==> src/rtl/change_dispenser_pkg.sv <==
// Shared types for the vending back end: FSM state encoding, coin codes, unit values.
// Optional hopper timeout (FAULT state) is present only when CHG_ACK_TIMEOUT_EN is defined.
package vending_pkg;

    typedef enum logic [2:0] {
        S_IDLE,
        S_VEND,
        S_SEL,
        S_REQ,
        S_REL,
`ifdef CHG_ACK_TIMEOUT_EN
        S_DONE,
        S_FAULT
`else
        S_DONE
`endif
    } state_e;

    localparam logic COIN_ONE = 1'b0;
    localparam logic COIN_TWO = 1'b1;

    localparam int UNIT_ONE  = 1;
    localparam int UNIT_TWO  = 2;
    localparam int UNIT_FIVE = 5;

    function automatic logic [1:0] coin_value(input logic sel);
        return (sel == COIN_TWO) ? 2'(UNIT_TWO) : 2'(UNIT_ONE);
    endfunction

endpackage

==> src/rtl/change_dispenser_if.sv <==
// Bundle between the vending front end / hopper (master) and change_dispenser (slave).
// Carries d/r request, 4-phase eject_req/eject_ack, vend, coin_sel and status flags.
interface change_dispenser_if #(
    parameter int CHG_W = 3
) ();
    logic             d;
    logic [CHG_W-1:0] r;
    logic             eject_ack;
    logic             vend;
    logic             eject_req;
    logic             coin_sel;
    logic             busy;
    logic             done;
    logic             lost;
    logic             fault;

    modport master (
        output d, r, eject_ack,
        input  vend, eject_req, coin_sel, busy, done, lost, fault
    );

    modport slave (
        input  d, r, eject_ack,
        output vend, eject_req, coin_sel, busy, done, lost, fault
    );
endinterface

==> src/rtl/hs_wait_timer.sv <==
// Loadable saturating down-counter; zero flags an expired count.
// Ports: clk, reset (async active-low), load/load_val, dec, zero.
module hs_wait_timer #(
    parameter int W = 5
) (
    input  logic         clk,
    input  logic         reset,
    input  logic         load,
    input  logic [W-1:0] load_val,
    input  logic         dec,
    output logic         zero
);
    logic [W-1:0] cnt_q;
    logic [W-1:0] cnt_d;

    always_comb begin
        cnt_d = cnt_q;
        if (load) begin
            cnt_d = load_val;
        end else if (dec && cnt_q != '0) begin
            cnt_d = cnt_q - W'(1);
        end
    end

    always_ff @(posedge clk or negedge reset) begin
        if (!reset) cnt_q <= '0;
        else        cnt_q <= cnt_d;
    end

    assign zero = (cnt_q == '0);
endmodule

==> src/rtl/change_dispenser.sv <==
// Vend motor sequencing plus greedy change payout over a 4-phase hopper handshake.
// Ports: clk, reset (async active-low), bus (slave). Option: CHG_ACK_TIMEOUT_EN.
module change_dispenser
    import vending_pkg::*;
#(
    parameter int CHG_W    = 3,
    parameter int VEND_CYC = 4,
    parameter int ACK_TO   = 16
) (
    input logic               clk,
    input logic               reset,
    change_dispenser_if.slave bus
);
    localparam int TMAX = (VEND_CYC > ACK_TO) ? VEND_CYC : ACK_TO;
    localparam int TW   = $clog2(TMAX) + 1;

    state_e           state_q, state_d;
    logic [CHG_W-1:0] rem_q, rem_d;
    logic             sel_q, sel_d;
    logic             lost_q, lost_d;
    logic             vend_q, vend_d;
    logic             req_q, req_d;
    logic             busy_q, busy_d;
    logic             done_q, done_d;

    logic          tmr_load;
    logic [TW-1:0] tmr_val;
    logic          tmr_dec;
    logic          tmr_zero;

    hs_wait_timer #(.W(TW)) u_tmr (
        .clk      (clk),
        .reset    (reset),
        .load     (tmr_load),
        .load_val (tmr_val),
        .dec      (tmr_dec),
        .zero     (tmr_zero)
    );

    always_comb begin
        state_d  = state_q;
        rem_d    = rem_q;
        sel_d    = sel_q;
        lost_d   = lost_q;
        tmr_load = 1'b0;
        tmr_val  = '0;
        tmr_dec  = 1'b0;

        if (state_q != S_IDLE && (bus.d || bus.r != '0)) lost_d = 1'b1;

        case (state_q)
            S_IDLE: begin
                if (bus.d) begin
                    rem_d    = bus.r;
                    state_d  = S_VEND;
                    tmr_load = 1'b1;
                    tmr_val  = TW'(VEND_CYC - 1);
                end else if (bus.r != '0) begin
                    rem_d   = bus.r;
                    state_d = S_SEL;
                end
            end
            S_VEND: begin
                if (tmr_zero) state_d = S_SEL;
                else          tmr_dec = 1'b1;
            end
            S_SEL: begin
                if (rem_q == '0) begin
                    state_d = S_DONE;
                end else begin
                    // Greedy: a 2-unit coin whenever it fits, so rem never underflows.
                    sel_d    = (rem_q >= CHG_W'(2)) ? COIN_TWO : COIN_ONE;
                    state_d  = S_REQ;
                    tmr_load = 1'b1;
                    tmr_val  = TW'(ACK_TO - 1);
                end
            end
            S_REQ: begin
                if (bus.eject_ack) begin
                    rem_d    = rem_q - CHG_W'(coin_value(sel_q));
                    state_d  = S_REL;
                    tmr_load = 1'b1;
                    tmr_val  = TW'(ACK_TO - 1);
                end
`ifdef CHG_ACK_TIMEOUT_EN
                else if (tmr_zero) state_d = S_FAULT;
`endif
                else tmr_dec = 1'b1;
            end
            S_REL: begin
                if (!bus.eject_ack) state_d = S_SEL;
`ifdef CHG_ACK_TIMEOUT_EN
                else if (tmr_zero) state_d = S_FAULT;
`endif
                else tmr_dec = 1'b1;
            end
            S_DONE: state_d = S_IDLE;
`ifdef CHG_ACK_TIMEOUT_EN
            S_FAULT: state_d = S_FAULT;
`endif
            default: state_d = S_IDLE;
        endcase

        // Outputs are registered decodes of the next state.
        vend_d = (state_d == S_VEND);
        req_d  = (state_d == S_REQ);
        busy_d = (state_d != S_IDLE);
        done_d = (state_d == S_DONE);
    end

    always_ff @(posedge clk or negedge reset) begin
        if (!reset) begin
            state_q <= S_IDLE;
            rem_q   <= '0;
            sel_q   <= COIN_ONE;
            lost_q  <= 1'b0;
            vend_q  <= 1'b0;
            req_q   <= 1'b0;
            busy_q  <= 1'b0;
            done_q  <= 1'b0;
        end else begin
            state_q <= state_d;
            rem_q   <= rem_d;
            sel_q   <= sel_d;
            lost_q  <= lost_d;
            vend_q  <= vend_d;
            req_q   <= req_d;
            busy_q  <= busy_d;
            done_q  <= done_d;
        end
    end

`ifdef CHG_ACK_TIMEOUT_EN
    logic fault_q;
    always_ff @(posedge clk or negedge reset) begin
        if (!reset) fault_q <= 1'b0;
        else        fault_q <= (state_d == S_FAULT);
    end
    assign bus.fault = fault_q;
`else
    assign bus.fault = 1'b0;
`endif

    assign bus.vend      = vend_q;
    assign bus.eject_req = req_q;
    assign bus.coin_sel  = sel_q;
    assign bus.busy      = busy_q;
    assign bus.done      = done_q;
    assign bus.lost      = lost_q;
endmodule

==> src/flat_wrapper.sv <==
// flat-port wrapper written by rule: the top's interface ports become plain ports
module change_dispenser_flat import vending_pkg::*;
#(
    parameter int CHG_W    = 3,
    parameter int VEND_CYC = 4,
    parameter int ACK_TO   = 16
)
  (clk, reset, bus_d, bus_r, bus_eject_ack, bus_vend, bus_eject_req, bus_coin_sel, bus_busy, bus_done, bus_lost, bus_fault);
  change_dispenser_if #(.CHG_W(CHG_W)) bus_i ();
  input logic clk;
  input logic reset;
  input wire logic [$bits(bus_i.d)-1:0] bus_d;
  input wire logic [$bits(bus_i.r)-1:0] bus_r;
  input wire logic [$bits(bus_i.eject_ack)-1:0] bus_eject_ack;
  output wire logic [$bits(bus_i.vend)-1:0] bus_vend;
  output wire logic [$bits(bus_i.eject_req)-1:0] bus_eject_req;
  output wire logic [$bits(bus_i.coin_sel)-1:0] bus_coin_sel;
  output wire logic [$bits(bus_i.busy)-1:0] bus_busy;
  output wire logic [$bits(bus_i.done)-1:0] bus_done;
  output wire logic [$bits(bus_i.lost)-1:0] bus_lost;
  output wire logic [$bits(bus_i.fault)-1:0] bus_fault;
  assign bus_i.d = bus_d;
  assign bus_i.r = bus_r;
  assign bus_i.eject_ack = bus_eject_ack;
  assign bus_vend = bus_i.vend;
  assign bus_eject_req = bus_i.eject_req;
  assign bus_coin_sel = bus_i.coin_sel;
  assign bus_busy = bus_i.busy;
  assign bus_done = bus_i.done;
  assign bus_lost = bus_i.lost;
  assign bus_fault = bus_i.fault;
  change_dispenser #(.CHG_W(CHG_W), .VEND_CYC(VEND_CYC), .ACK_TO(ACK_TO)) u_core (.clk(clk), .reset(reset), .bus(bus_i));
endmodule
==> config.mk <==
export PLATFORM = asap7
export DESIGN_NAME = change_dispenser_flat
export DESIGN_NICKNAME = d
export VERILOG_FILES = /design/src/rtl/change_dispenser_pkg.sv /design/src/rtl/change_dispenser_if.sv /design/src/rtl/hs_wait_timer.sv /design/src/rtl/change_dispenser.sv /design/src/flat_wrapper.sv
export SDC_FILE = /design/constraint.sdc
export NUM_CORES = 1
export LEC_CHECK = 0
export BUFFER_PORTS_ARGS = -buffer_cell BUFx4_ASAP7_75t_R
export CAP_MARGIN = 10
export CELL_PAD_IN_SITES_DETAIL_PLACEMENT = 1
export CELL_PAD_IN_SITES_GLOBAL_PLACEMENT = 1
export CORE_ASPECT_RATIO = 2
export CORE_UTILIZATION = 43
export CORNER = WC
export CTS_BUF_LIST = BUFx8_ASAP7_75t_R
export DETAILED_ROUTE_END_ITERATION = 8
export GPL_ROUTABILITY_DRIVEN = 0
export GPL_TIMING_DRIVEN = 0
export PLACE_DENSITY = 0.85
export SYNTH_ARGS = -nofsm -noshare
export SYNTH_HDL_FRONTEND = slang
export SYNTH_SLANG_ARGS = --single-unit
export TNS_END_PERCENT = 100
==> constraint.sdc <==
# times in ps, capacitances in fF
create_clock -name clk -period 350 [get_ports clk]
set_input_delay 17.5 -clock clk [delete_from_list [all_inputs] [get_ports clk]]
set_output_delay 17.5 -clock clk [all_outputs]
set_load 10 [all_outputs]
==> asap7_excerpts/config.mk <==
# From asap7/config.mk (excerpt)
# A value set with ?= is a default, which the design's own settings replace.
export DONT_USE_CELLS          = *x1p*_ASAP7* *xp*_ASAP7*
export DONT_USE_CELLS          += SDF* ICG*
export IO_PLACER_H             ?= M4
export IO_PLACER_V             ?= M5
export MIN_ROUTING_LAYER       ?= M2
export MIN_CLK_ROUTING_LAYER   ?= M4
export MAX_ROUTING_LAYER       ?= M7
==> asap7_excerpts/tech.lef <==
# From asap7/lef/asap7_tech_1x_201209.lef (excerpt)
LAYER M2
  TYPE ROUTING ;
  DIRECTION HORIZONTAL ;
  WIDTH 0.018 ;
  PITCH 0.045 0.036 ;
END M2
LAYER M3
  TYPE ROUTING ;
  DIRECTION VERTICAL ;
  PITCH 0.036 ;
  WIDTH 0.018 ;
END M3
LAYER M4
  TYPE ROUTING ;
  DIRECTION HORIZONTAL ;
  PITCH 0.048 ;
  WIDTH 0.024 ;
END M4
LAYER M5
  TYPE ROUTING ;
  DIRECTION VERTICAL ;
  PITCH 0.048 ;
  WIDTH 0.024 ;
END M5
LAYER M6
  TYPE ROUTING ;
  DIRECTION HORIZONTAL ;
  PITCH 0.064 ;
  WIDTH 0.032 ;
END M6
LAYER M7
  TYPE ROUTING ;
  DIRECTION VERTICAL ;
  PITCH 0.064 ;
  WIDTH 0.032 ;
  TYPE ROUTING ;
  DIRECTION VERTICAL ;
END M7
# From asap7/lef/asap7sc7p5t_28_R_1x_220121a.lef (excerpt)
SITE asap7sc7p5t
  CLASS CORE ;
  SIZE 0.054 BY 0.270 ;
END asap7sc7p5t
==> asap7_excerpts/setRC.tcl <==
# From asap7/setRC.tcl (excerpt)
# kohm/um and fF/um, for estimates until the routed wires are extracted.
set_layer_rc -layer M2 -resistance 4.62311E-02 -capacitance 1.84542E-01
set_layer_rc -layer M3 -resistance 3.63251E-02 -capacitance 1.53955E-01
set_layer_rc -layer M4 -resistance 2.03083E-02 -capacitance 1.89434E-01
set_layer_rc -layer M5 -resistance 1.93005E-02 -capacitance 1.71593E-01
set_layer_rc -layer M6 -resistance 1.18619E-02 -capacitance 1.76146E-01
set_layer_rc -layer M7 -resistance 1.25311E-02 -capacitance 1.47030E-01
set_wire_rc -signal -resistance 3.23151E-02 -capacitance 1.73323E-01
set_wire_rc -clock -resistance 5.13971E-02 -capacitance 1.44549E-01
==> asap7_excerpts/cells.lib <==
/* Excerpt of the cell library that the flow read, with its values unchanged. Cells: for some kinds
   of gate, the type with the most total area after synthesis of the first run. It also covers part
   of the worst setup path after synthesis of the first run. Some of that path's arcs have their
   delay table, in full. Where several tables fit an arc's edges, the slowest sets its delay; tables
   that set no delay on this path are left out. Units and nominal conditions, the same in each file,
   are given once. Other cells, attributes and tables are omitted. */
/* asap7/lib/NLDM/asap7sc7p5t_AO_RVT_SS_nldm_211120.lib.gz */
library (asap7sc7p5t_AO_RVT_SS_nldm_211120) {
  delay_model : table_lookup;
  capacitive_load_unit (1,ff);
  leakage_power_unit : "1pW";
  time_unit : "1ps";
  voltage_unit : "1V";
  nom_temperature : 100;
  nom_voltage : 0.63;
  operating_conditions (PVT_0P63V_100C) {
    process : 1;
    temperature : 100;
    voltage : 0.63;
  }
  cell (AO32x1_ASAP7_75t_R) {
    area : 0.11664;
    leakage_power () {
      value : 1602.66;
    }
    pin (Y) {
      direction : output;
      function : "(A1 * A2 * A3) + (B1 * B2)";
      max_capacitance : 46.08;
    }
    pin (A1) {
      direction : input;
      capacitance : 0.466978;
    }
    pin (A2) {
      direction : input;
      capacitance : 0.382854;
    }
    pin (A3) {
      direction : input;
      capacitance : 0.431154;
    }
    pin (B1) {
      direction : input;
      capacitance : 0.415392;
    }
    pin (B2) {
      direction : input;
      capacitance : 0.373094;
    }
  }
}
/* asap7/lib/NLDM/asap7sc7p5t_INVBUF_RVT_SS_nldm_220122.lib.gz */
library (asap7sc7p5t_INVBUF_RVT_SS_nldm_211120) {
  lu_table_template (delay_template_7x7_x1) {
    variable_1 : input_net_transition;
    variable_2 : total_output_net_capacitance;
  }
  cell (INVx1_ASAP7_75t_R) {
    area : 0.04374;
    leakage_power () {
      value : 707.158;
    }
    pin (Y) {
      direction : output;
      function : "!A";
      max_capacitance : 46.08;
    }
    pin (A) {
      direction : input;
      capacitance : 0.578766;
    }
  }
  cell (INVx2_ASAP7_75t_R) {
    area : 0.05832;
    pin (Y) {
      direction : output;
      function : "!A";
      max_capacitance : 92.16;
      timing () {
        related_pin : "A";
        timing_sense : negative_unate;
        timing_type : combinational;
        cell_fall (delay_template_7x7_x1) {
          index_1 ("5, 10, 20, 40, 80, 160, 320");
          index_2 ("1.44, 2.88, 5.76, 11.52, 23.04, 46.08, 92.16");
          values ( \
            "7.64839, 11.1772, 18.1694, 32.1173, 59.9632, 115.725, 227.122", \
            "9.46342, 13.0007, 20.0403, 33.9318, 61.8148, 117.44, 228.859", \
            "12.669, 16.7959, 23.8112, 37.7325, 65.6073, 121.241, 232.515", \
            "17.0873, 22.8326, 31.5101, 45.5291, 73.4547, 129.268, 240.304", \
            "23.0666, 31.2309, 43.3065, 60.842, 88.9141, 143.928, 254.577", \
            "31.041, 42.288, 59.2652, 84.1483, 119.386, 175.811, 286.956", \
            "41.5641, 57.5085, 81.2322, 115.708, 165.692, 236.708, 349.171" \
          );
        }
      }
    }
    pin (A) {
      direction : input;
      capacitance : 1.10936;
    }
  }
}
/* asap7/lib/NLDM/asap7sc7p5t_OA_RVT_SS_nldm_211120.lib.gz */
library (asap7sc7p5t_OA_RVT_SS_nldm_211120) {
  lu_table_template (delay_template_7x7_x1) {
    variable_1 : input_net_transition;
    variable_2 : total_output_net_capacitance;
  }
  cell (OA211x2_ASAP7_75t_R) {
    area : 0.11664;
    pin (Y) {
      direction : output;
      function : "(A1 * B * C) + (A2 * B * C)";
      max_capacitance : 92.16;
      timing () {
        related_pin : "B";
        timing_sense : positive_unate;
        timing_type : combinational;
        when : "(A1 * A2 * C)";
        cell_fall (delay_template_7x7_x1) {
          index_1 ("5, 10, 20, 40, 80, 160, 320");
          index_2 ("1.44, 2.88, 5.76, 11.52, 23.04, 46.08, 92.16");
          values ( \
            "52.6754, 58.8834, 68.6641, 84.8274, 114.046, 170.411, 282.341", \
            "54.3689, 60.5942, 70.3764, 86.6268, 115.854, 172.225, 284.156", \
            "57.5715, 63.7942, 73.5612, 89.8033, 119.07, 175.448, 287.356", \
            "64.5959, 70.8144, 80.6286, 96.8584, 126.142, 182.533, 294.458", \
            "79.7972, 85.8514, 95.6142, 111.83, 141.093, 197.478, 309.389", \
            "105.545, 112.206, 122.343, 138.857, 168.102, 224.511, 336.308", \
            "141.372, 148.87, 160.256, 177.742, 207.79, 264.297, 376.009" \
          );
        }
      }
    }
    pin (A1) {
      direction : input;
      capacitance : 0.452518;
    }
    pin (A2) {
      direction : input;
      capacitance : 0.481403;
    }
    pin (B) {
      direction : input;
      capacitance : 0.364942;
    }
    pin (C) {
      direction : input;
      capacitance : 0.375156;
    }
  }
}
/* asap7/lib/NLDM/asap7sc7p5t_SEQ_RVT_SS_nldm_220123.lib */
library (asap7sc7p5t_SEQ_RVT_SS_nldm_220123) {
  cell (DFFASRHQNx1_ASAP7_75t_R) {
    area : 0.37908;
    leakage_power () {
      value : 4004.39;
    }
    pin (QN) {
      direction : output;
      function : "IQN";
      max_capacitance : 46.08;
    }
    pin (CLK) {
      direction : input;
      capacitance : 0.433982;
    }
    pin (D) {
      direction : input;
      capacitance : 0.527811;
    }
    pin (RESETN) {
      direction : input;
      capacitance : 0.704025;
    }
    pin (SETN) {
      direction : input;
      capacitance : 1.02641;
    }
    ff (IQN,IQNN) {
      clear : "!SETN";
      clocked_on : "CLK";
      next_state : "!D";
      preset : "!RESETN";
    }
  }
}
/* asap7/lib/NLDM/asap7sc7p5t_SIMPLE_RVT_SS_nldm_211120.lib.gz */
library (asap7sc7p5t_SIMPLE_RVT_SS_nldm_211120) {
  lu_table_template (delay_template_7x7_x1) {
    variable_1 : input_net_transition;
    variable_2 : total_output_net_capacitance;
  }
  cell (NAND2x1_ASAP7_75t_R) {
    area : 0.08748;
    leakage_power () {
      value : 1019.9;
    }
    pin (Y) {
      direction : output;
      function : "(!A) + (!B)";
      max_capacitance : 46.08;
    }
    pin (A) {
      direction : input;
      capacitance : 0.924899;
    }
    pin (B) {
      direction : input;
      capacitance : 0.924444;
    }
  }
  cell (OR3x1_ASAP7_75t_R) {
    area : 0.08748;
    leakage_power () {
      value : 1201.74;
    }
    pin (Y) {
      direction : output;
      function : "(A) + (B) + (C)";
      max_capacitance : 46.08;
      timing () {
        related_pin : "B";
        timing_sense : positive_unate;
        timing_type : combinational;
        cell_fall (delay_template_7x7_x1) {
          index_1 ("5, 10, 20, 40, 80, 160, 320");
          index_2 ("0.72, 1.44, 2.88, 5.76, 11.52, 23.04, 46.08");
          values ( \
            "42.4077, 47.9222, 56.9502, 72.4398, 101.04, 156.972, 268.35", \
            "43.5176, 49.032, 58.0555, 73.559, 102.169, 158.074, 269.471", \
            "45.6194, 51.1394, 60.1678, 75.676, 104.29, 160.214, 271.598", \
            "49.9718, 55.5064, 64.4964, 80.0209, 108.62, 164.55, 275.939", \
            "57.4705, 63.2275, 72.5394, 88.192, 116.881, 172.776, 284.184", \
            "68.266, 74.3146, 83.9435, 100.062, 129.31, 185.488, 296.961", \
            "84.5039, 91.0734, 101.278, 117.925, 147.395, 203.894, 316.015" \
          );
        }
      }
    }
    pin (A) {
      direction : input;
      capacitance : 0.549179;
    }
    pin (B) {
      direction : input;
      capacitance : 0.510903;
    }
    pin (C) {
      direction : input;
      capacitance : 0.511424;
    }
  }
}
-- Word level (Yosys, flattened, before mapping)
Cells that the tools add are included.
- bits of input ports: 7
- register bits: 17
- output and inout port bits: 7
- word-level logic and storage cells: 62
- magnitude comparators: 1
- $add $sub $neg: 2
- reductions and logical operators: 14
- mux-type cells: 26
- equality and inequality tests: 9
- bitwise gates (word level): 1
- operator list (operator ; number):
    two-way mux 3 bit ; 9
    case mux 3 bit (5 select lines) ; 1
    case mux 5 bit (3 select lines) ; 1
    two-way mux 5 bit ; 2
    == test 3 x 2 -> 1 bit, second input constant ; 3
    nonzero test 3 bit ; 3
    two-way mux 4 bit ; 2
    == test 3 x 1 -> 1 bit, second input constant ; 2
    == test 3 bit, second input constant ; 2
    zero test 3 bit ; 2
    two-way mux 1 bit ; 6
    case mux 1 bit (3 select lines) ; 2
    case mux 3 bit (2 select lines) ; 1
    zero test 5 bit ; 1
    nonzero test 5 bit ; 1
    subtractor 5 x 1 -> 5 bit, second input constant ; 1
    two-way mux 2 bit ; 2
    nonzero test 2 bit ; 2
    greater-or-equal comparator 3 x 2 -> 1 bit, second input constant ; 1
    inequality test 3 x 2 -> 1 bit, second input constant ; 1
    AND reduction 3 bit ; 1
    subtractor 3 x 2 -> 3 bit ; 1
    logical AND 1 bit ; 2
    inequality test 2 bit, second input constant ; 1
    other kinds (3) ; 3

-- Longest topological paths before layout
Gate-level depths: netlist of the first run.
- depth in word-level cells: 6
- gate-level depth with buffers: 7
- mapped depth without buffers: 5

-- By module
From an unflattened synthesis of the first run, not the netlist that was laid out.
- cells, all modules: 118
- area, all modules: 15.761 µm²
- by module, submodules not included (module ; area an instance (µm²) ; sequential area each (µm²) ; cells an instance ; times used):
    change_dispenser ; 11.095 ; 4.549 ; 88 ; 1
    hs_wait_timer ; 4.666 ; 1.895 ; 30 ; 1

-- Worst setup path after synthesis of the first run
Ideal clock, no wire load.
- path type: reg-to-reg
- from: reg u_core.state_q[0]
- to: reg u_core.u_tmr.cnt_q[3]
- cell stages (with the launch flop): 6
- period minus slack after synthesis: 384.2 ps
- library setup time: 35.9 ps
- data required time: 314.1 ps
- arrival: 348.3 ps
- path slack: -34.2 ps
- buffers on the path: 0
- cells stage by stage: DFFASRHQNx1 -> INVx2 -> OA211x2 -> OA211x2 -> OR3x1 -> NAND2x1
- cells in the longest elaborated chain, start to end: 4
- elaborated cells between the ends (all ways): 11
- those cells by class: eq/ne: 4; mux: 4; reduce/logical: 3
- ends and longest elaborated chain (what ; RTL line ; text):
    start: declaration ; change_dispenser.sv:17 ; state_e state_q, state_d;
    start signal: assignment ; change_dispenser.sv:122 ; state_q <= state_d;
    == test 3 bit, or another cell as far along ; change_dispenser.sv:51 ; case (state_q)
    case mux 1 bit (3 select lines) ; change_dispenser.sv:51 ;
    logical AND 1 bit ; hs_wait_timer.sv:20 ; end else if (dec && cnt_q != '0) begin
    nonzero test 2 bit (no source line) ; - ;
    end signal: assignment ; hs_wait_timer.sv:27 ; else cnt_q <= cnt_d;
    end: declaration ; hs_wait_timer.sv:13 ; logic [W-1:0] cnt_q;
Parallel ways exist; a longest one is shown, timed or not.
A chain may end at the register's enable or synchronous reset.

-- Worst setup path after layout of the first run
- from: reg u_core.state_q[2]
- to: reg u_core.u_tmr.cnt_q[4]
Same word-level chain as after synthesis.

-- Use of the excerpt's cells after synthesis of the first run
- cells by type (cell ; number ; area (µm²)):
    DFFASRHQNx1 ; 17 ; 6.444
    NAND2x1 ; 9 ; 0.787
    OR3x1 ; 8 ; 0.700
    INVx1 ; 15 ; 0.656
    AO32x1 ; 5 ; 0.583
    OA211x2 ; 5 ; 0.583
    INVx2 ; 2 ; 0.117
    types not in the excerpt (22) ; 49 ; 5.059
    total ; 110 ; 14.930

-- Worst setup path after synthesis of the first run, arc by arc
Ideal clock, no wire load.
- path type: reg-to-reg
- clock arrival at the launching flip-flop: 0.0 ps
- arcs (cell ; arc ; edge in and out ; slew at the input (ps) ; load capacitance (fF) ; cell delay (ps)):
    DFFASRHQNx1 ; CLK->QN ; rise->rise ; 0.0 ; 5.09 ; 112.3
    INVx2 ; A->Y ; rise->fall ; 91.9 ; 5.17 ; 43.0
    OA211x2 ; B->Y ; fall->fall ; 46.4 ; 1.98 ; 69.4
    OA211x2 ; A2->Y ; fall->fall ; 27.3 ; 2.24 ; 57.9
    OR3x1 ; B->Y ; fall->fall ; 28.6 ; 0.92 ; 49.1
    NAND2x1 ; B->Y ; fall->rise ; 21.0 ; 0.53 ; 16.5
- arrival: 348.3 ps
- data required time: 314.1 ps
- path slack: -34.2 ps

==> reports/metrics.yaml, run 1 <==
netlist_area_sq_um: 14.9
grt_pass1_wl_um: 573
cellPowerDensity_nw_per_um2: 15500
root_buffer: "BUFx8"
worstSetupPathType: "register to register"
min_period_over_period_pct: 101
drt-total-wl_um: 386
worst-slew-pin-transition_ps: 116
worstRegToRegCells: 6
r2r_end: "u_core.u_tmr.cnt_q[4]$_DFFE_PN0P_"
vias: 1200
whs_path_depth: 2
grt_max_degree: 18
min_from: "bus_eject_ack"
m3WireLength_um: 245
min_period_ps: 355
hold_viol: 0
die_area_sq_um: 63.7
pin_count: 14
clkTransAtPathRegs_ps: 21
die_h_um: 10.3
fmax_ghz: 2.82
cp_data_arrival_time_ps: 383
avgSynthCellArea_sq_um: 0.136
core_area_sq_um: 33.2
fin_nets: 171
wl_m2_um: 106
ir_worst_vdd_uv: 4090
ys.warnings.count: 1
grt_pass1_vias: 1190
required_ps: 378
p_leak_nw: 214
diodes: 0
start_util_pct: 44.9
holdWs_ps: 12.4
h-tree-depth: 1
post-route-worst-setup-slack_ps: -5.11
async_flop_share_pct: 100
reg2reg_slack_ps: -5
wl_per_cell_um: 1.73
netlist_instances: 110
drv_slew: 0
critPathLaunchType: "register"
cts_buffer_depth: 2
cts_made_buffers: 3
final_cell_mix: "BUFx2, DFFASRHQNx1, TIEHIx1"
clock_skew_ps: 2.62
rsz0062_at_grt: "true"
dp.cells: 198
post_drt_via_cell_ratio: 5.38
worstPathMaxFanout: 6
design_area_sq_um: 21.2
hpwl_um: 265
syn_to_final_growth_pct: 42.0
endpoint_kind: "register"
total_power_w: 0.000329
relSlewSlack_pct: 63.9
topRoutingLayerUsed: "M5"
fin_cells: 223
grt_usage_pct: 7.39
yosysSeqAreaShare_pct: 43.2
drt-initial-drc-count: 15
ys_ff_latch: 17
drc: 0
violations: "setup timing"
cts_tree: "built"
overflow: 0
ys.flop_type: "DFFASRHQNx1"
setup_viol: 4
hold_end: "u_core.state_q[2]$_DFF_PN0_"
placementRows: 30
cts.sinks: 17
maxCapViolCount: 0
first_pass_iters: 4
status: "finished, violations left"
io_buffers: 12
clock_latency_ps: 63
wl_m4_um: 20
r2r_start: "u_core.state_q[2]$_DFF_PN0_"
ant_nets: 0
drive_above_1_share_pct: 42.3
synth_cell_type_count: 29
dieWidth_um: 6.17
fill_cells: 275
hold_path.class: "input pin to register"
place_area_sq_um: 18.7
[how the worst max path moves through the flow]
stage,startpoint,endpoint,slack [ps],cells after the start
floorplan,u_core.state_q[0]$_DFF_PN0_,u_core.u_tmr.cnt_q[3]$_DFFE_PN0P_,-34,5
global placement,u_core.state_q[0]$_DFF_PN0_,u_core.u_tmr.cnt_q[3]$_DFFE_PN0P_,-58,5
detailed placement,u_core.state_q[0]$_DFF_PN0_,u_core.u_tmr.cnt_q[3]$_DFFE_PN0P_,-63,5
CTS,u_core.state_q[0]$_DFF_PN0_,u_core.rem_q[0]$_DFFE_PN0P_,-10,5
global route,u_core.state_q[2]$_DFF_PN0_,u_core.u_tmr.cnt_q[4]$_DFFE_PN0P_,-15,6
finish,u_core.state_q[2]$_DFF_PN0_,u_core.u_tmr.cnt_q[4]$_DFFE_PN0P_,-5,6
[metrics by stage]
| step | setup TNS, ps | utilization, % | worst slack, ps |
|---|---|---|---|
| after floorplan | -120 | - | -33.7 |
| after global routing | -61.7 | 63.8 | -15.1 |
| after detailed placement | -317 | 56.1 | -63.1 |
| after CTS | -34.6 | 62.0 | -9.55 |
| after global placement | -280 | 56.1 | -58.2 |
| final | -16.1 | 63.8 | -5.11 |
[synth_stat cells, drive strengths merged, types with 2 or more instances]
master	number	area, sq um
AND2	5	0.437
AND3	6	0.525
AND4	3	0.306
AO21	4	0.350
AO22	2	0.262
AO32	5	0.583
AOI21	3	0.350
BUF	6	0.598
DFFASRHQN	17	6.44
INV	17	0.773
NAND2	9	0.787
NOR2	2	0.175
OA21	2	0.204
OA211	5	0.583
OR2	4	0.350
OR3	9	0.802
XNOR2	3	0.481
[layout make-up]
cell class / instances / area (sq um) / area share, %
Tap cell: 60 / 1.75 / 8.25
Multi-Input combinational cell: 68 / 7.28 / 34.3
Buffer: 5 / 0.510 / 2.41
Inverter: 17 / 0.787 / 3.71
Timing Repair Buffer: 34 / 3.06 / 14.4
Tie cell: 18 / 0.787 / 3.71
Sequential cell: 17 / 6.44 / 30.4
Clock inverter: 1 / 0.0583 / 0.275
Clock buffer: 3 / 0.525 / 2.48
[critical path, cell delays in order, from the launching register on]
cell and delay [ps]:
DFFASRHQNx1 94, BUFx6f 37, BUFx6f 28, AND2x4 34, OA211x2 58, OR2x2 45
AOI211x1 23
[registers in the layout, summed over array words and instances (netlist names)]
signal / count
u_core.bus.busy: 1
u_core.bus.coin_sel: 1
u_core.bus.done: 1
u_core.bus.eject_req: 1
u_core.bus.lost: 1
u_core.bus.vend: 1
u_core.rem_q: 3
u_core.state_q: 3
u_core.u_tmr.cnt_q: 5
[what timing repair did]
| action | 4_1_cts | 5_1_grt |
|---|---|---|
| endpoints found under the setup margin | 11 | 9 |
| setup buffers | 14 | 6 |
| hold endpoints to repair | 17 | 0 |
| pin swaps | 12 | 5 |
| hold buffers | 2 | 0 |
| gates resized for setup | 12 | 3 |
[metal layers]
metal	GRT usage (%)	up-vias
M2	12.0	671
M7	0	-
M6	0	0
M1	-	461
M4	1.62	17
M3	19.0	51
M5	1.87	0
[report_power, final]
part	switching, W	total, W	internal [W]
Clock	0.0000150	0.0000384	0.0000234
Sequential	0.0000134	0.0000837	0.0000703
Combinational	0.000103	0.000207	0.000104
[kinds of logic after synthesis]
kind of cell / synth area share [%]
AND/OR/NAND/NOR: 26.3
flip-flops: 43.2
XOR/XNOR: 3.22
other: 0.586
buffers and inverters: 9.18
AO/OA/AOI/OAI: 17.6
Power figures use the tool's default switching activity.
==> run 2: changes to the inputs <==
Settings changed: ABC_AREA set to 1, CORE_UTILIZATION 43 to 44.
==> run 2 against run 1 <==
The run still ends with setup timing unresolved. Largest power group unchanged. Global-route usage fell by 0.56 points. Sequential share of layout area fell by 5.7 points. Routed wire length rose by 2.6%. Maximum frequency fell by 0.35%. Flip-flop and latch count did not move. Critical path type unchanged. Die area rose by 18%. Final cell count rose by 22%. Combinational power rose by 53%.
==> reports/metrics.yaml, run 2 <==
ys.warnings.count: 1
setup_viol: 5
cellPowerDensity_nw_per_um2: 16900
top_register: "u_core.u_tmr.cnt_q"
slowest_stage: "DFFASRHQNx1"
multi_input_comb_area_sq_um: 10.9
r2r_start: "u_core.state_q[1]$_DFF_PN0_"
p_leak_nw: 262
violations: "setup timing"
grt_pass1_vias: 1388
synth_top_area_share_pct: 33.9
worst-slew-pin-transition_ps: 116
synthTopCellsByCount: "INVx1, DFFASRHQNx1, NAND2x1"
io_buffers: 12
critPathBufInv: 2
root_buffer: "BUFx8"
critPathLaunchType: "register"
rsz0062_at_grt: "true"
drive_above_1_share_pct: 41.5
layout_commonest_cell: "INVx1"
m3WireLength_um: 239
wl_m4_um: 21
crit_family: "simple AND/OR/NAND/NOR gates"
cts_buffer_depth: 2
synth_cell_type_count: 27
clock_latency_ps: 63
min_period_over_period_pct: 102
core_area_sq_um: 42.1
cts.sinks: 17
first_pass_iters: 3
endpoint_kind: "register"
wl_per_cell_um: 1.45
worstSetupStartpoint: "u_core.state_q[1]$_DFF_PN0_"
ir_worst_vdd_uv: 5840
netlist_instances: 144
grt_max_degree: 18
die_h_um: 11.3
yosysSeqAreaShare_pct: 33.9
fin_cells: 273
drv_slew: 0
syn_to_final_growth_pct: 37.3
async_flop_share_pct: 100
min_period_ps: 356
pin_count: 14
ys.flop_type: "DFFASRHQNx1"
hold_path.class: "input pin to asynchronous set/reset pin"
top_regs: "u_core.u_tmr.cnt_q (5), u_core.rem_q (3), u_core.state_q (3)"
dp.cells: 240
placementRows: 34
clock_skew_ps: 2.24
drt-total-wl_um: 396
final_cell_mix: "INVx1, BUFx2, NAND2x1, DFFASRHQNx1, TIEHIx1"
cp_data_arrival_time_ps: 391
fill_cells: 343
hold_viol: 0
start_util_pct: 45.1
synth_most_common_cell: "INVx1"
fmax_ghz: 2.81
worstRegToRegCells: 8
hpwl_um: 278
clkTransAtPathRegs_ps: 20
cts_tree: "built"
vias: 1300
yosys-top-cells-area: "DFFASRHQNx1, NAND2x2, NAND2x1, NOR2x1, OAI21x1"
drc: 0
cts_made_buffers: 3
post-route-worst-setup-slack_ps: -6.36
dieWidth_um: 6.65
grt_usage_pct: 6.83
netlist_area_sq_um: 19.0
relSlewSlack_pct: 63.6
diodes: 0
ff_latch_area_sq_um: 6.44
ys_ff_latch: 17
drt-initial-drc-count: 22
largest_reg_flops: 5
worstPathMaxFanout: 6
maxCapViolCount: 0
r2r_end: "u_core.rem_q[2]$_DFFE_PN0P_"
overflow: 0
required_ps: 384
die_area_sq_um: 75.1
h-tree-depth: 1
status: "finished, violations left"
crit_chain: "BUFx6f > INVx4 > NAND2x2 > NOR2x2 > NAND2x2 > OAI21x1 > NOR2x1 > AO21x2"
avgSynthCellArea_sq_um: 0.132
wl_m2_um: 127
ant_nets: 0
worstSetupPathType: "register to register"
max_stage_delay_ps: 87
post_drt_via_cell_ratio: 4.76
crit_top_cell: "NAND2x2"
reg2reg_slack_ps: -6
fin_setup_tns_ps: -19.9
grt_pass1_wl_um: 638
synth_largest_area_cell: "DFFASRHQNx1"
fin_nets: 213
run 2: cell count changes after synthesis, sizes merged, moves of 5 or more:
cell,delta
OA211,-5
INV,+12
OAI21,+9
OR3,-9
AOI21,+6
NOR2,+20
AO32,-5
NAND2,+19
run 2: power by group:
group	leakage [nW]	switching, W	total, W	internal [W]
registers	39.9	0.0000137	0.0000858	0.0000721
clock network	10.3	0.0000149	0.0000381	0.0000232
logic	212	0.000182	0.000316	0.000134
run 2: logic make-up after synthesis:
family / synth area share, %
AO/OA/AOI/OAI: 16.6
XOR/XNOR: 2.53
buffers and inverters: 8.44
flip-flops: 33.9
other: 0.460
AND/OR/NAND/NOR: 38.0
run 2: layout make-up:
class / instances / share of cell area [%]
multi-input combinational: 94 / 41.9
buffer: 2 / 0.838
tie: 18 / 3.02
sequential: 17 / 24.7
tap: 68 / 7.60
clock buffer: 3 / 2.01
timing repair buffer: 41 / 14.2
inverter: 29 / 5.59
clock inverter: 1 / 0.168
run 2: worst register-to-register path, stage by stage, from the launching register on:
cell	delay, ps
DFFASRHQNx1	87
BUFx6f	37
INVx4	15
NAND2x2	30
NOR2x2	29
NAND2x2	33
OAI21x1	46
NOR2x1	24
AO21x2	28
run 2: repair_timing:
action,in CTS,in global routing
setup endpoints to repair,12,10
setup buffers,22,5
hold buffers,2,0
resized for setup,5,4
pin swaps,18,12
hold endpoints to repair,17,0
run 2: routing by layer:
metal / GRT usage [%] / vias up / share of wire, %
M6: 0 / 0 / 0
M3: 16.1 / 43 / 60
M7: 0 / - / 0
M2: 13.0 / 709 / 32
M1: - / 539 / -
M5: 2.11 / 0 / 2.0
M4: 1.39 / 9 / 5.3
run 2: per-stage QoR:
step | power [W] | hold WS [ps] | worst slack (ps) | utilization [%] | area [sq um]
after CTS | 0.000430 | 24.6 | -7.03 | 60.7 | 25.6
final | 0.000440 | 21.3 | -6.36 | 61.9 | 26.1
after global routing | 0.000459 | 26.4 | -18.5 | 61.9 | 26.1
after detailed placement | 0.000355 | 33.1 | -56.2 | 54.4 | 22.9
after floorplan | 0.000322 | -10.7 | -25.8 | - | 19.7
after global placement | 0.000349 | 33.2 | -51.2 | 54.4 | 22.9
run 2: worst max path at each step:
stage / endpoint / slack [ps] / cells past startpoint
after global routing: u_core.rem_q[2]$_DFFE_PN0P_ / -18 / 8
after floorplan: u_core.u_tmr.cnt_q[2]$_DFFE_PN0P_ / -26 / 8
final: u_core.rem_q[2]$_DFFE_PN0P_ / -6 / 8
after global placement: u_core.u_tmr.cnt_q[2]$_DFFE_PN0P_ / -51 / 8
after detailed placement: u_core.u_tmr.cnt_q[2]$_DFFE_PN0P_ / -56 / 8
after CTS: u_core.bus.busy$_DFF_PN0_ / -7 / 9
==> run 3: changes to the inputs <==
Clock period 350 ps to 300 ps, I/O delays scaled along.
==> run 3 against run 2 <==
Hold slack got worse by 2.1 ps. Combinational power up 16%. Clock skew fell by 0.27 ps. Via count grew 3.7%. Power rose by 18%. Non-clock buffer count decreased by 2. Register-to-register slack worse by 71 ps. Clock-buffer cell count unchanged. Clock power is 17% higher. The flow still finishes with violations (setup timing).
==> reports/metrics.yaml, run 3 (same netlist as run 2, synthesis figures left out) <==
worstSetupPathType: "register to register"
cp_data_arrival_time_ps: 412
p_sw_share_pct: 47.4
worst-slew-pin-transition_ps: 114
placementRows: 34
largest_reg_flops: 5
start_util_pct: 45.1
drive_above_1_share_pct: 40.9
cts_made_buffers: 3
place_area_sq_um: 22.9
worstRegToRegCells: 8
clock_latency_ps: 62
clock_skew_ps: 1.97
slowest_stage: "DFFASRHQNx1"
core_area_sq_um: 42.1
clkPwrFrac_pct: 8.6
cts_buffer_depth: 2
p_int_w: 0.000273
m3WireLength_um: 239
max_stage_delay_ps: 123
vias: 1348
setup_viol: 14
fmax_ghz: 2.65
r2r_start: "u_core.state_q[2]$_DFF_PN0_"
total_power_w: 0.000519
r2r_end: "u_core.u_tmr.cnt_q[2]$_DFFE_PN0P_"
worstPathMaxFanout: 4
fin_cells: 271
top_regs: "u_core.u_tmr.cnt_q (5), u_core.rem_q (3), u_core.state_q (3)"
final_cell_mix: "INVx1, BUFx2, DFFASRHQNx1, TIEHIx1, NAND2x1"
crit_chain: "INVx3 > BUFx6f > NOR2x2 > NAND2x2 > BUFx3 > OA21x2 > AOI21x1 > OAI21x1"
pwr-share-seq_pct: 20.4
drv_slew: 0
diodes: 0
first_pass_iters: 2
post-route-worst-setup-slack_ps: -77.3
design_area_sq_um: 26.2
hold_viol: 0
root_buffer: "BUFx8"
ff_latch_area_sq_um: 6.44
cellPowerDensity_nw_per_um2: 19800
maxCapViolCount: 0
hold_path.class: "input pin to asynchronous set/reset pin"
wl_m2_um: 140
endpoint_kind: "register"
cts_tree: "built"
grt_pass1_vias: 1435
fill_cells: 322
multi_input_comb_area_sq_um: 11.1
grt_pass1_wl_um: 657
wl_m4_um: 26
grt_max_degree: 18
fin_util_pct: 62.1
comb_power_share_pct: 71.0
required_ps: 335
dp_slack_ps: -106
io_buffers: 12
top_register: "u_core.u_tmr.cnt_q"
clkTransAtPathRegs_ps: 21
critPathLaunchType: "register"
rsz0062_at_grt: "true"
layout_commonest_cell: "INVx1"
min_period_ps: 377
die_h_um: 11.3
relSlewSlack_pct: 64.3
hpwl_um: 275
drc: 0
dp.cells: 240
overflow: 0
wl_per_cell_um: 1.51
drt-total-wl_um: 410
ir_worst_vdd_uv: 5940
p_sw_w: 0.000246
cts.sinks: 17
post_drt_via_cell_ratio: 4.97
grt_usage_pct: 7.02
fin_nets: 211
dieWidth_um: 6.65
h-tree-depth: 1
die_area_sq_um: 75.1
ant_nets: 0
status: "finished, violations left"
drt-initial-drc-count: 9
reg2reg_slack_ps: -77
min_period_over_period_pct: 126
p_leak_nw: 265
syn_to_final_growth_pct: 37.6
violations: "setup timing"
pin_count: 14
-- run 3: metal layers --
metal | vias to the layer above | track usage [%] | share of wire, %
M7 | - | 0 | 0
M1 | 535 | - | -
M4 | 8 | 1.50 | 6.3
M2 | 746 | 14.1 | 34
M5 | 0 | 1.55 | 0.98
M6 | 0 | 0 | 0
M3 | 59 | 16.4 | 58
-- run 3: cell type report --
cell class	count	area share (%)
Timing Repair Buffer	39	13.9
Inverter	29	5.35
Clock inverter	1	0.167
Tie cell	18	3.01
Multi-Input combinational cell	94	42.5
Buffer	2	0.836
Clock buffer	3	2.01
Tap cell	68	7.58
Sequential cell	17	24.6
-- run 3: critical path: cells and delay by family, from the launching register on --
family	cells	cell delay, ps
compound gates	3	64
buf+inv	3	104
flops	1	123
simple gates	2	56
-- run 3: repair_timing --
action | in CTS | in global routing
pin swaps | 16 | 16
endpoints found under the setup margin | 15 | 16
hold buffers | 2 | 0
setup buffers | 20 | 5
gates cloned | 0 | 0
gates resized for setup | 6 | 2
hold endpoints to repair | 17 | 0
-- run 3: power groups by stage --
stage	Combinational, W	Sequential [W]	Clock, W
2_1_floorplan	0.000265	0.000111	0
3_3_place_gp	0.000295	0.000113	0
3_5_place_dp	0.000299	0.000114	0
4_1_cts	0.000353	0.000106	0.0000450
5_1_grt	0.000385	0.000108	0.0000470
6_report	0.000368	0.000106	0.0000446
-- run 3: metrics by stage --
stage,setup TNS (ps),hold slack [ps]
2_1_floorplan,-775,-13.2
3_3_place_gp,-1110,30.5
3_5_place_dp,-1187,30.4
4_1_cts,-760,20.9
5_1_grt,-1044,24.5
6_report,-860,19.2
-- run 3: how the worst max path moves through the flow --
stage,startpoint,endpoint,slack [ps],cells after the start
2_1_floorplan,u_core.state_q[1]$_DFF_PN0_,u_core.u_tmr.cnt_q[2]$_DFFE_PN0P_,-76,8
3_3_place_gp,u_core.state_q[1]$_DFF_PN0_,u_core.u_tmr.cnt_q[2]$_DFFE_PN0P_,-102,8
3_5_place_dp,u_core.state_q[1]$_DFF_PN0_,u_core.rem_q[2]$_DFFE_PN0P_,-106,7
4_1_cts,u_core.state_q[2]$_DFF_PN0_,u_core.bus.busy$_DFF_PN0_,-72,8
5_1_grt,u_core.state_q[1]$_DFF_PN0_,u_core.u_tmr.cnt_q[1]$_DFFE_PN0P_,-89,9
6_report,u_core.state_q[2]$_DFF_PN0_,u_core.u_tmr.cnt_q[2]$_DFFE_PN0P_,-77,8
